===== config.mk =====
export PLATFORM = asap7
export DESIGN_NAME = ysyx_25030093_inst_queue
export DESIGN_NICKNAME = d
export VERILOG_FILES = /design/src/rtl/ysyx_25030093_inst_queue.sv
export SDC_FILE = /design/constraint.sdc
export NUM_CORES = 1
export LEC_CHECK = 0
export BUFFER_PORTS_ARGS = -buffer_cell BUFx4_ASAP7_75t_R
export CAP_MARGIN = 20
export CORE_MARGIN = 1.5
export CORE_UTILIZATION = 56
export CORNER = TC
export DETAILED_ROUTE_END_ITERATION = 10
export PLACE_DENSITY = 0.79
export SYNTH_ARGS = -nofsm -noshare
export SYNTH_HDL_FRONTEND = slang
export SYNTH_SLANG_ARGS = --single-unit

===== constraint.sdc =====
# times in ps, capacitances in fF
create_clock -name clk -period 280 [get_ports clk]
set_input_delay 14 -clock clk [delete_from_list [all_inputs] [get_ports clk]]
set_output_delay 14 -clock clk [all_outputs]
set_load 2 [all_outputs]

===== src/rtl/ysyx_25030093_inst_queue.sv =====
// Instruction queue between IFU and IDU.
// Buffers {pc, inst} pairs from the fetch handshake and replays them in order to decode.
// Ports:
//   clk, rst          clock; asynchronous active-low reset
//   in_valid/in_ready IFU handshake; in_ready depends only on queue state
//   in_pc, in_inst    fetched pair
//   out_valid/ready   IDU handshake; out_* read registered head entry
//   out_pc, out_inst  head entry
//   out_misalign      head entry pc[1:0] != 0
//   flush             drop every entry (highest priority)
//   count             number of valid entries, 0..DEPTH
module ysyx_25030093_inst_queue #(
    parameter int unsigned DEPTH  = 2,
    parameter int unsigned ADDR_W = $clog2(DEPTH)
) (
    input  logic              clk,
    input  logic              rst,
    input  logic              in_valid,
    output logic              in_ready,
    input  logic [31:0]       in_pc,
    input  logic [31:0]       in_inst,
    output logic              out_valid,
    input  logic              out_ready,
    output logic [31:0]       out_pc,
    output logic [31:0]       out_inst,
    output logic              out_misalign,
    input  logic              flush,
    output logic [ADDR_W:0]   count
);

    localparam logic [ADDR_W:0] PtrOne = (ADDR_W + 1)'(1);

    // Entry layout: {misalign, pc, inst}
    logic [64:0]     mem_q [DEPTH];
    logic [ADDR_W:0] rd_ptr_q, rd_ptr_d;
    logic [ADDR_W:0] wr_ptr_q, wr_ptr_d;
    logic            empty, full, push, pop;
    logic [64:0]     head;

    // Pointers carry an extra wrap bit to tell full from empty.
    assign empty = (rd_ptr_q == wr_ptr_q);
    assign full  = (rd_ptr_q[ADDR_W-1:0] == wr_ptr_q[ADDR_W-1:0]) &&
                   (rd_ptr_q[ADDR_W] != wr_ptr_q[ADDR_W]);

    assign in_ready  = !full;
    assign out_valid = !empty;
    assign push      = in_valid && in_ready && !flush;
    assign pop       = out_valid && out_ready && !flush;
    assign count     = wr_ptr_q - rd_ptr_q;

    assign head         = mem_q[rd_ptr_q[ADDR_W-1:0]];
    assign out_misalign = head[64];
    assign out_pc       = head[63:32];
    assign out_inst     = head[31:0];

    always_comb begin
        rd_ptr_d = rd_ptr_q;
        wr_ptr_d = wr_ptr_q;
        if (flush) begin
            rd_ptr_d = '0;
            wr_ptr_d = '0;
        end else begin
            if (push) wr_ptr_d = wr_ptr_q + PtrOne;
            if (pop)  rd_ptr_d = rd_ptr_q + PtrOne;
        end
    end

    always_ff @(posedge clk or negedge rst) begin
        if (!rst) begin
            rd_ptr_q <= '0;
            wr_ptr_q <= '0;
        end else begin
            rd_ptr_q <= rd_ptr_d;
            wr_ptr_q <= wr_ptr_d;
        end
    end

    // Storage is not reset; out_* are only meaningful while out_valid.
    always_ff @(posedge clk) begin
        if (push) begin
            mem_q[wr_ptr_q[ADDR_W-1:0]] <= {(in_pc[1:0] != 2'b00), in_pc, in_inst};
        end
    end

endmodule

Word-level counts from Yosys, hierarchy flattened
Memories as Yosys holds them, arrays and structs flattened.
Index checks and enable logic that the tools add are counted.
{"block": "op_classes", "add_sub_neg": 3, "mul": 0, "div_mod_pow": 0, "order_cmp": 0, "eq_ne": 3, "shift": 0, "n_mux": 6, "n_bitwise": 0, "reduce_logical": 11}
{"cell": "$mux W2", "count": 4}
{"cell": "$reduce_bool A2 Y1", "count": 3}
{"cell": "$logic_and A1 B1 Y1", "count": 5}
{"cell": "$add A2 B1 Y2 const B", "count": 2}
{"cell": "$logic_not A1 Y1", "count": 3}
{"cell": "$eq A2 B2 Y1", "count": 1}
{"cell": "$mux W1", "count": 2}
{"cell": "$sub A2 B2 Y2", "count": 1}
{"cell": "$eq A1 B1 Y1", "count": 1}
{"cell": "$ne A1 B1 Y1", "count": 1}
{"block": "totals", "ff_bits": 4, "latchBits": 0, "mem_bits_rw": 130, "rom_bits": 0, "input_bits": 69, "out_inout_bits": 69, "elab_cells": 26, "mem_count": 1}
{"memory": "mem_q", "words": 2, "word_bits": 65, "rd": 1, "rd_clocked_by_memory_dff": 0, "write_ports": 1, "line": "34", "rtl": "logic [64:0] mem_q [DEPTH];"}

Longest topological paths before layout
Gate-level depths: netlist of run 1.
{"block": "depth", "ltp_word": 7, "mapped_depth": 8, "depth_no_buf": 4}

Least setup slack after synthesis of run 1
No wires, ideal clock.
{"block": "synth_path", "path_type": "register -> register", "startpoint": "reg rd_ptr_q[1]", "endpoint": "mem mem_q[0][10]", "setup_time_ps": 17.2, "t_arrival_ps": 241.2, "required_time_ps": 262.8, "slack_ps": 21.6, "stages_incl_launch_ff": 8, "path_buffers": 3, "synth_period_minus_slack_ps": 258.4, "cell_sequence": "DFFASRHQNx1 XNOR2x1 OA211x2 BUFx6f BUFx12f BUFx12f NOR2x1 AO21x2"}
{"block": "synth_via", "elab_chain_cells": 7}
{"element": "start, declared", "line": "35", "rtl": "logic [ADDR_W:0] rd_ptr_q, rd_ptr_d;"}
{"element": "start signal, assigned", "line": "73", "rtl": "rd_ptr_q <= rd_ptr_d;"}
{"element": "$ne A1 B1 Y1", "line": "43", "rtl": "(rd_ptr_q[ADDR_W] != wr_ptr_q[ADDR_W]);"}
{"element": "$logic_and A1 B1 Y1", "line": "42", "rtl": "assign full = (rd_ptr_q[ADDR_W-1:0] == wr_ptr_q[ADDR_W-1:0]) &&"}
{"element": "$logic_not A1 Y1", "line": "45", "rtl": "assign in_ready = !full;"}
{"element": "$logic_and A1 B1 Y1 (2 in series)", "line": "47", "rtl": "assign push = in_valid && in_ready && !flush;"}
{"element": "$mux W1", "line": "80", "rtl": "if (push) begin"}
{"element": "$mux W1 (implied by the code)", "line": "81", "rtl": "mem_q[wr_ptr_q[ADDR_W-1:0]] <= {(in_pc[1:0] != 2'b00), in_pc, in_inst};"}
{"element": "end, declared", "line": "34"}
Every way passes these cells.

Worst setup path in the final report of run 1
{"block": "layout_path", "startpoint": "reg rd_ptr_q[0]", "endpoint": "out out_pc[30]"}
{"block": "layout_via", "elab_chain_cells": 1}
{"element": "$mem_v2 Z2 W65"}
{"element": "end, declared", "line": "24", "rtl": "output logic [31:0] out_pc,"}
Every way passes these cells.

==> flow_metrics.py, run 1 <==
metrics = {
    "clock_network": {
        "clock-sinks": 134,
        "clock_path_buffers": 2,
        "cts-htree-levels": 4,
        "cts-root-buf": "BUFx4",
        "clkTransAtPathRegs_ps": 15,
        "cts_tree": "done",
        "insertion_delay_ps": 83,
        "cts_buffers": 17,
    },
    "global_routing": {
        "grt_max_degree": 53,
        "grt_pass1_vias": 7080,
        "track_usage_pct": 10.8,
        "grt_overflow": 0,
        "grt_first_pass_wirelength_um": 3400,
    },
    "setup_path": {
        "worstReg2RegStart": "wr_ptr_q[1]",
        "worstPathArrival_ps": 283,
        "required_ps": 266,
        "start_kind": "flop",
        "path_class": "flop to primary output",
        "crit_fanout": 7,
        "crit_path_end_kind": "primary output",
        "cp-startpoint": "rd_ptr_q[0]",
    },
    "sta": {
        "holdWs_ps": 1.77,
        "rsz0062_at_grt": "true",
        "slew_headroom_pct": 77.0,
        "tightestPinTransition_ps": 73.7,
        "slew_viol_final": 0,
        "min_period_ps": 297,
        "hold_viol": 0,
        "tns_ps": -906,
        "fin_crit_sh_pct": 106,
        "setup_viol_count_final": 94,
        "fmax_ghz": 3.37,
        "worst_clock_skew_ps": 5.33,
        "worst_slack_ps": -16.8,
    },
    "synth": {
        "yosys.area_share.simple_pct": 20.9,
        "syn_area_sq_um": 87.2,
        "ys_warn_count": 1,
        "ys_ff_latch": 134,
        "synth_fa_ha_area_share_pct": 0,
        "synth-seq-area-share_pct": 45.2,
        "synth_comb_area_leader": "compound AO/OA/AOI/OAI gates",
        "synthXorXnorAreaFrac_pct": 0.752,
        "synth_cell_type_count": 25,
        "synth_compound_area_share_pct": 23.7,
        "avgSynthCellArea_sq_um": 0.129,
        "netlist_instances": 674,
    },
    "status": {
        "status": "finished with violations",
        "violations": "negative setup slack",
    },
    "power": {
        "pwr-share-seq_pct": 39.4,
        "power_density_mw_per_mm2": 18200,
        "clockPowerShare_pct": 23.9,
        "cell_internal_pwr_w": 0.00168,
        "p_leak_nw": 119,
        "combPwrFrac_pct": 36.7,
        "power_switching_w": 0.000635,
        "irDropWorstVdd_mv": 5.64,
        "netSwitchingFraction_pct": 27.4,
    },
    "drt": {
        "wirelength_um": 2240,
        "route.m4.wl_um": 251,
        "viasPerCell": 6.72,
        "m2Wirelength_um": 764,
        "postRouteAntennaNets": 0,
        "remaining_drc_errors": 0,
        "drt_iter0_drc": 148,
        "first_pass_iters": 4,
        "wl_per_cell_um": 1.99,
        "wl_m3_um": 1120,
        "num_vias": 7544,
    },
    "floorplanning": {
        "core_sq_um": 151,
        "initial_core_util_pct": 57.8,
        "die_w_um": 15.5,
        "ios": 138,
        "die_h_um": 15.5,
        "placementRows": 45,
        "dieArea_sq_um": 240,
    },
    "hold_path": {
        "min_path_type": "input pin to flop",
        "hp-start": "out_ready",
    },
    "final_layout": {
        "fin_nets": 1090,
        "fin_cells": 1122,
        "layout_common_cells": "BUFx2 (208), OA21x2 (132), DFFHQNx1 (130)",
        "syn_to_final_growth_pct": 45.9,
        "fin_area_sq_um": 127,
        "drive_above_1_share_pct": 59.6,
        "antennaDiodeCount": 0,
        "layout_commonest_cell": "BUFx2",
    },
    "place": {
        "port_buffers": 137,
        "place_congestion": 0.551,
        "dpl_cell_area_sq_um": 101,
        "place_inst": 868,
        "place_hpwl_um": 1220,
    },
    "job": {
        "drv_cap": 0,
    },
}
[final timing paths]
check / cells past startpoint / to / slack, ps
max in group asynchronous: 6 / wr_ptr_q[0] / 250
min in group asynchronous: 6 / rd_ptr_q[0] / 7
min: 5 / rd_ptr_q[0] / 2
max reg2reg: 6 / mem_q[0][45] / -7
min reg2reg: 2 / mem_q[1][16] / 67
max: 6 / out_pc[30] / -17
[synthesized netlist by cell type (all sizes together)]
cell type | instances | area, sq um
NOR2 | 67 | 5.86
AO21 | 65 | 6.27
OR3 | 66 | 5.77
AND2 | 5 | 0.437
OR4 | 1 | 0.102
DFFASRHQN | 4 | 1.52
INV | 71 | 3.12
AOI21 | 4 | 0.467
BUF | 51 | 5.06
XNOR2 | 3 | 0.496
XOR2 | 1 | 0.160
DFFHQN | 130 | 37.9
AND4 | 2 | 0.204
OAI21 | 1 | 0.117
TIEHI | 1 | 0.0437
NAND2 | 67 | 5.86
OA211 | 3 | 0.350
OA21 | 132 | 13.5
[per-stage QoR]
stage	total power, W	setup slack [ps]	util (%)
global placement	0.00160	23.4	66.9
CTS	0.00225	-15.1	81.0
global route	0.00238	-25.1	84.3
finish	0.00232	-16.8	84.3
floorplan	0.00141	21.6	-
detailed placement	0.00161	15.9	66.9
[critical path, stage by stage, from the launching register on]
cell and delay (ps):
DFFASRHQNx1 61, BUFx6f 29, BUFx12f 22, BUFx12f 21, NAND2x1 12, OA21x2 24
BUFx4 25
[cell type report]
cell class,instances,area (sq um)
Tap cell,90,2.62
Tie cell,4,0.175
Inverter,71,3.15
Timing Repair Buffer,376,35.9
Clock buffer,30,4.97
Sequential cell,134,39.4
Multi-Input combinational cell,417,41.0
Fill cell,612,23.7
[timing repair]
| item | in CTS | in global routing |
|---|---|---|
| pin swaps | 1 | 19 |
| cloned | 7 | 2 |
| gates resized for setup | 21 | 82 |
| setup buffers | 6 | 4 |
| endpoints found under the setup margin | 69 | 101 |
| hold buffers | 183 | 23 |
| hold endpoints to repair | 138 | 27 |
[cell families (layout without fill, tap and decap cells)]
| family | after synthesis | count (layout) |
|---|---|---|
| simple gates | 208 | 208 |
| compound gates | 205 | 205 |
| flops | 134 | 134 |
| buf+inv | 122 | 477 |
| xor+xnor | 4 | 4 |
| other cells | 1 | 4 |
[per-layer routing]
| metal | track usage [%] | vias to the layer above | part of all wire, % |
|---|---|---|---|
| M1 | - | 2876 | - |
| M2 | 23.3 | 4008 | 34 |
| M3 | 21.8 | 544 | 50 |
| M4 | 3.54 | 116 | 11 |
| M5 | 3.85 | 0 | 4.4 |
| M6 | 0 | 0 | 0 |
| M7 | 0 | - | 0 |
[power groups by stage]
| stage | Sequential, W | Combinational (W) | Clock (W) |
|---|---|---|---|
| final | 0.000914 | 0.000850 | 0.000555 |
| after global routing | 0.000921 | 0.000885 | 0.000573 |
| after CTS | 0.000904 | 0.000795 | 0.000553 |
| after floorplan | 0.000911 | 0.000500 | 0 |
| after detailed placement | 0.000919 | 0.000693 | 0 |
| after global placement | 0.000917 | 0.000683 | 0 |
[registers in the layout (all words and copies together), names as in the netlist]
register / flops
mem_q: 130
rd_ptr_q: 2
wr_ptr_q: 2
Power figures use the tool's default switching activity.
==> inputs of run 2 (changes only) <==
--- a/config.mk
+++ b/config.mk
@@ -7,8 +7,10 @@
 export LEC_CHECK = 0
 export BUFFER_PORTS_ARGS = -buffer_cell BUFx4_ASAP7_75t_R
 export CAP_MARGIN = 20
+export CELL_PAD_IN_SITES_DETAIL_PLACEMENT = 1
+export CELL_PAD_IN_SITES_GLOBAL_PLACEMENT = 2
 export CORE_MARGIN = 1.5
-export CORE_UTILIZATION = 56
+export CORE_UTILIZATION = 36
 export CORNER = TC
 export DETAILED_ROUTE_END_ITERATION = 10
 export PLACE_DENSITY = 0.79
==> flow_metrics.py, run 2 (same netlist as run 1, synthesis figures left out) <==
metrics = {
    "global_routing": {
        "track_usage_pct": 8.75,
        "grt_overflow": 0,
        "grt_max_degree": 66,
        "grt_first_pass_wirelength_um": 3850,
        "grt_pass1_vias": 7486,
    },
    "drt": {
        "route.m4.wl_um": 184,
        "m2Wirelength_um": 993,
        "remaining_drc_errors": 0,
        "drt_iter0_drc": 79,
        "num_vias": 7382,
        "wirelength_um": 2640,
        "postRouteAntennaNets": 0,
        "top_layer_used": "M5",
        "first_pass_iters": 4,
        "viasPerCell": 6.37,
        "wl_m3_um": 1380,
        "wl_per_cell_um": 2.28,
    },
    "hold_path": {
        "min_path_type": "input pin to flop",
        "worstHoldPathCells": 5,
        "hp-start": "in_valid",
        "hold_end": "wr_ptr_q[0]",
    },
    "clock_network": {
        "cts-htree-levels": 4,
        "cts-root-buf": "BUFx4",
        "clkTransAtPathRegs_ps": 16,
        "cts_buffers": 17,
        "cts_tree": "done",
        "clock_path_buffers": 2,
        "clock-sinks": 134,
        "insertion_delay_ps": 85,
    },
    "sta": {
        "worst_clock_skew_ps": 6.92,
        "min_period_ps": 299,
        "fin_crit_sh_pct": 107,
        "fmax_ghz": 3.34,
        "setup_viol_count_final": 79,
        "slew_viol_final": 0,
        "rsz0062_at_grt": "true",
        "worst_slack_ps": -19.4,
        "slew_headroom_pct": 61.2,
        "hold_viol": 0,
        "tightestPinTransition_ps": 124,
    },
    "place": {
        "place_inst": 890,
        "place_hpwl_um": 1390,
        "place_congestion": 0.524,
        "pre_cts_slack_ps": 16.7,
        "port_buffers": 137,
    },
    "final_layout": {
        "multi_input_area_sq_um": 41.8,
        "fin_nets": 1100,
        "fill_cells": 1669,
        "largest_reg_flops": 130,
        "seqCellArea_sq_um": 39.4,
        "layout_common_cells": "BUFx2 (206), OA21x2 (132), DFFHQNx1 (130)",
        "drive_above_1_share_pct": 61.3,
        "layout_commonest_cell": "BUFx2",
        "antennaDiodeCount": 0,
        "final_util_pct": 55.9,
        "fin_cells": 1158,
        "syn_to_final_growth_pct": 53.4,
    },
    "setup_path": {
        "worstReg2RegStart": "rd_ptr_q[0]",
        "start_kind": "flop",
        "crit_fanout": 16,
        "required_ps": 266,
        "crit_path_end_kind": "primary output",
        "reg2reg_setup_slack_ps": -5,
        "r2r_cells": 9,
        "worstPathArrival_ps": 285,
        "path_class": "flop to primary output",
        "r2r-end": "mem_q[0][25]",
    },
    "power": {
        "netSwitchingFraction_pct": 28.0,
        "irDropWorstVdd_mv": 5.45,
        "fin_total_pwr_w": 0.00247,
        "combPwrFrac_pct": 34.9,
        "pwr-share-seq_pct": 37.1,
        "clockPowerShare_pct": 28.0,
        "power_switching_w": 0.000690,
        "p_leak_nw": 129,
        "power_density_mw_per_mm2": 18500,
        "cell_internal_pwr_w": 0.00178,
    },
    "status": {
        "violations": "negative setup slack",
        "status": "finished with violations",
    },
    "floorplanning": {
        "initial_core_util_pct": 36.4,
        "ios": 138,
        "die_w_um": 18.6,
        "core_sq_um": 239,
        "die_h_um": 18.6,
        "placementRows": 57,
        "dieArea_sq_um": 345,
    },
    "job": {
        "drv_cap": 0,
    },
}
[run 2: changes by cell type in the layout (fill, tap and decap cells not counted), moves of 4 or more]
| cell | change |
|---|---|
| BUFx12f | +7 |
| BUFx24 | +4 |
| BUFx3 | -4 |
| BUFx4 | -8 |
| BUFx4f | -5 |
| BUFx6f | +8 |
| NAND2x1 | -10 |
| NAND2x2 | +10 |
[run 2: power groups by stage]
stage | logic, W | registers, W | clock network [W]
2_1_floorplan | 0.000500 | 0.000911 | 0
3_3_place_gp | 0.000689 | 0.000916 | 0
3_5_place_dp | 0.000699 | 0.000920 | 0
4_1_cts | 0.000811 | 0.000909 | 0.000696
5_1_grt | 0.000899 | 0.000925 | 0.000713
6_report | 0.000862 | 0.000917 | 0.000691
[run 2: metrics by stage]
step                cell area [sq um]  hold slack (ps)  setup TNS [ps]
finish                            134             8.65            -981
global route                      134             4.40           -1874
CTS                               128            -14.5            -916
detailed placement                101             13.7               0
global placement                  101             13.7               0
floorplan                        87.3            -7.16               0
[run 2: critical path: stages, from the launching register on]
cell	delay [ps]
DFFASRHQNx1	62
BUFx6f	28
BUFx12f	23
BUFx4f	33
OA21x2	32
BUFx6f	19
[run 2: worst max-delay path by stage]
stage | from | end | slack, ps
after floorplan | rd_ptr_q[1] | mem_q[0][10] | 22
after global placement | wr_ptr_q[1] | wr_ptr_q[0] | 22
after detailed placement | wr_ptr_q[1] | wr_ptr_q[0] | 17
after CTS | rd_ptr_q[0] | out_inst[9] | -18
after global routing | rd_ptr_q[0] | out_pc[4] | -30
final | rd_ptr_q[0] | out_inst[20] | -19
[run 2: layout make-up]
type / count / share of cell area, %
clock buffers: 24 / 4.12
inverters: 71 / 2.39
multi-input cells: 417 / 31.2
tie cells: 4 / 0.131
flip-flops and latches: 134 / 29.5
repair buffers: 386 / 29.4
clock inverters: 8 / 0.752
well taps: 114 / 2.48
[run 2: repair_timing]
item                       in CTS  in global routing
hold endpoints to repair      138                 15
resized for setup              72                 86
setup buffers                   9                  6
setup endpoints to repair      68                129
cloned                         12                  6
pin swaps                       7                 20
hold buffers                  189                 16
[run 2: metal layers]
| metal | vias up | GRT usage [%] |
|---|---|---|
| M5 | 0 | 2.29 |
| M2 | 4082 | 18.0 |
| M6 | 0 | 0 |
| M7 | - | 0 |
| M3 | 325 | 19.0 |
| M1 | 2899 | - |
| M4 | 76 | 3.08 |
==> inputs of run 3 (changes only) <==
--- a/config.mk
+++ b/config.mk
@@ -5,6 +5,7 @@
 export SDC_FILE = /design/constraint.sdc
 export NUM_CORES = 1
 export LEC_CHECK = 0
+export ABC_AREA = 1
 export BUFFER_PORTS_ARGS = -buffer_cell BUFx4_ASAP7_75t_R
 export CAP_MARGIN = 20
 export CELL_PAD_IN_SITES_DETAIL_PLACEMENT = 1
@@ -13,7 +14,7 @@
 export CORE_UTILIZATION = 36
 export CORNER = TC
 export DETAILED_ROUTE_END_ITERATION = 10
-export PLACE_DENSITY = 0.79
+export PLACE_DENSITY = 0.78
 export SYNTH_ARGS = -nofsm -noshare
 export SYNTH_HDL_FRONTEND = slang
 export SYNTH_SLANG_ARGS = --single-unit
==> flow_metrics.py, run 3 <==
metrics = {
    "sta": {
        "fmax_ghz": 3.35,
        "rsz0062_at_grt": "true",
        "worst_slack_ps": -18.6,
        "hold_viol": 0,
        "slew_viol_final": 0,
        "tns_ps": -997,
        "min_period_ps": 299,
        "tightestPinTransition_ps": 177,
        "slew_headroom_pct": 44.6,
        "setup_viol_count_final": 112,
        "worst_clock_skew_ps": 4.34,
        "fin_crit_sh_pct": 107,
    },
    "final_layout": {
        "fin_nets": 1322,
        "antennaDiodeCount": 0,
        "drive_above_1_share_pct": 39.3,
        "largest_reg_flops": 130,
        "layout_commonest_cell": "BUFx2",
        "fin_cells": 1391,
        "fill_cells": 2074,
        "seqCellArea_sq_um": 39.4,
        "multi_input_area_sq_um": 60.1,
        "final_util_pct": 53.9,
        "syn_to_final_growth_pct": 46.9,
        "layout_common_cells": "BUFx2 (205), NOR2x1 (165), INVx1 (134)",
    },
    "synth": {
        "synthArstFlopShare_pct": 2.99,
        "synth_compound_area_share_pct": 20.2,
        "synth_comb_area_leader": "simple AND/OR/NAND/NOR gates",
        "yosys-top-cells-area": "DFFHQNx1 (35%), NOR2x1 (16%), NAND3x1 (9.7%)",
        "synth_ff_type": "DFFHQNx1",
        "synthXorXnorAreaFrac_pct": 0.909,
        "synth_top_area_share_pct": 35.3,
        "ys_ff_latch": 134,
        "yosys.area.top_type": "DFFHQNx1",
        "synth_fa_ha_area_share_pct": 0,
        "ys_warn_count": 1,
        "avgSynthCellArea_sq_um": 0.122,
        "syn_area_sq_um": 107,
        "netlist_instances": 883,
        "synth-seq-area-share_pct": 36.7,
        "yosys.area_share.simple_pct": 32.1,
        "synth_cell_type_count": 17,
        "synth_commonest_cells": "NOR2x1 (199), INVx1 (135), DFFHQNx1 (130)",
        "synth_most_common_cell": "NOR2x1",
    },
    "status": {
        "status": "finished with violations",
        "violations": "negative setup slack",
    },
    "global_routing": {
        "track_usage_pct": 8.62,
        "grtUsagem4_pct": 2.51,
        "grtUsagem2_pct": 17.8,
        "grt_use_m3_pct": 19.0,
        "grt_first_pass_wirelength_um": 4450,
        "top_usage_layer": "M3",
        "grt_pass1_vias": 8527,
        "grt_overflow": 0,
        "grt_max_degree": 66,
    },
    "drt": {
        "num_vias": 8654,
        "viasPerCell": 6.22,
        "remaining_drc_errors": 0,
        "drt_iter0_drc": 96,
        "postRouteAntennaNets": 0,
        "wirelength_um": 3010,
        "first_pass_iters": 4,
        "wl_per_cell_um": 2.16,
    },
    "power": {
        "clockPowerShare_pct": 17.2,
        "netSwitchingFraction_pct": 37.0,
        "power_density_mw_per_mm2": 22300,
        "irDropWorstVdd_mv": 5.79,
        "p_leak_nw": 145,
        "combPwrFrac_pct": 49.3,
        "pwr-share-seq_pct": 33.5,
        "power_switching_w": 0.00130,
        "cell_internal_pwr_w": 0.00222,
    },
    "setup_path": {
        "r2r-end": "wr_ptr_q[0]",
        "worstReg2RegStart": "rd_ptr_q[0]",
        "reg2reg_setup_slack_ps": -17,
        "start_kind": "flop",
        "required_ps": 266,
        "path_class": "flop to primary output",
        "worstPathArrival_ps": 285,
        "crit_path_end_kind": "primary output",
        "r2r_cells": 7,
        "crit_fanout": 8,
    },
    "floorplanning": {
        "initial_core_util_pct": 36.7,
        "die_w_um": 20.3,
        "die_h_um": 20.3,
        "ios": 138,
        "dieArea_sq_um": 411,
        "placementRows": 63,
        "core_sq_um": 293,
    },
    "hold_path": {
        "min_path_type": "input pin to flop",
        "hold_end": "rd_ptr_q[1]",
        "worstHoldPathCells": 6,
        "hp-start": "flush",
    },
    "clock_network": {
        "clock_path_buffers": 2,
        "clock-sinks": 134,
        "cts_tree": "done",
        "cts_buffers": 17,
        "insertion_delay_ps": 84,
        "cts-htree-levels": 4,
        "cts-root-buf": "BUFx4",
        "clkTransAtPathRegs_ps": 15,
    },
    "place": {
        "place_inst": 1104,
        "place_congestion": 0.510,
        "port_buffers": 137,
        "place_hpwl_um": 1530,
    },
    "job": {
        "drv_cap": 0,
    },
}
[run 3: per-layer routing]
metal | part of all wire (%) | vias to the layer above | wire (um)
M1 | - | 3453 | -
M5 | 3.2 | 0 | 97
M6 | 0 | 0 | 0
M7 | 0 | - | 0
M4 | 5.9 | 92 | 177
M3 | 51 | 312 | 1540
M2 | 40 | 4797 | 1200
[run 3: worst max path at each step]
stage                           start     endpoint  slack [ps]
after detailed placement  wr_ptr_q[0]  wr_ptr_q[1]          -4
after CTS                 rd_ptr_q[0]     count[1]         -16
after floorplan           rd_ptr_q[0]  wr_ptr_q[0]          11
after global placement    wr_ptr_q[0]  wr_ptr_q[1]          -2
final                     rd_ptr_q[0]   out_pc[10]         -19
after global routing      rd_ptr_q[0]     count[1]         -29
[run 3: worst max-delay path, cell delays in order, from the launching register on]
cell and delay [ps]:
DFFASRHQNx1 60, BUFx3 24, BUFx12f 22, BUFx16f 24
NOR2x1 13, AO21x1 28, BUFx4f 22
[run 3: timing repair]
item,in CTS,in global routing
hold buffers,203,0
hold endpoints to repair,138,0
resized for setup,144,67
endpoints found under the setup margin,69,188
gates cloned,19,13
pin swaps,4,15
setup buffers,7,16
[run 3: cell families after synthesis]
group                     count (synthesis)
and+or+nand+nor                         340
other                                     1
AOI/OAI and AO/OA                       202
buffers and inverters                   200
DFF                                     134
xor gates and xnor gates                  6
[run 3: cell type report]
class,instances,share of cell area [%]
Sequential cell,134,25.0
Timing Repair Buffer,413,27.3
Clock buffer,22,2.91
Multi-Input combinational cell,548,38.1
Inverter,135,3.77
Tie cell,4,0.111
Clock inverter,9,0.480
Tap cell,126,2.33
[run 3: stage by stage]
| step | total power, W | cell area (sq um) | setup slack (ps) | hold WS, ps |
|---|---|---|---|---|
| finish | 0.00352 | 158 | -18.6 | 2.85 |
| global route | 0.00365 | 158 | -29.0 | 0.846 |
| CTS | 0.00350 | 152 | -15.7 | 1.26 |
| detailed placement | 0.00262 | 123 | -3.69 | 13.8 |
| global placement | 0.00261 | 123 | -1.62 | 13.6 |
| floorplan | 0.00221 | 108 | 11.1 | -7.16 |
[run 3: power groups by stage]
stage / Clock (W) / Sequential (W) / Combinational, W
finish: 0.000607 / 0.00118 / 0.00174
global route: 0.000631 / 0.00119 / 0.00183
CTS: 0.000611 / 0.00118 / 0.00171
detailed placement: 0 / 0.00117 / 0.00145
global placement: 0 / 0.00117 / 0.00144
floorplan: 0 / 0.00116 / 0.00105
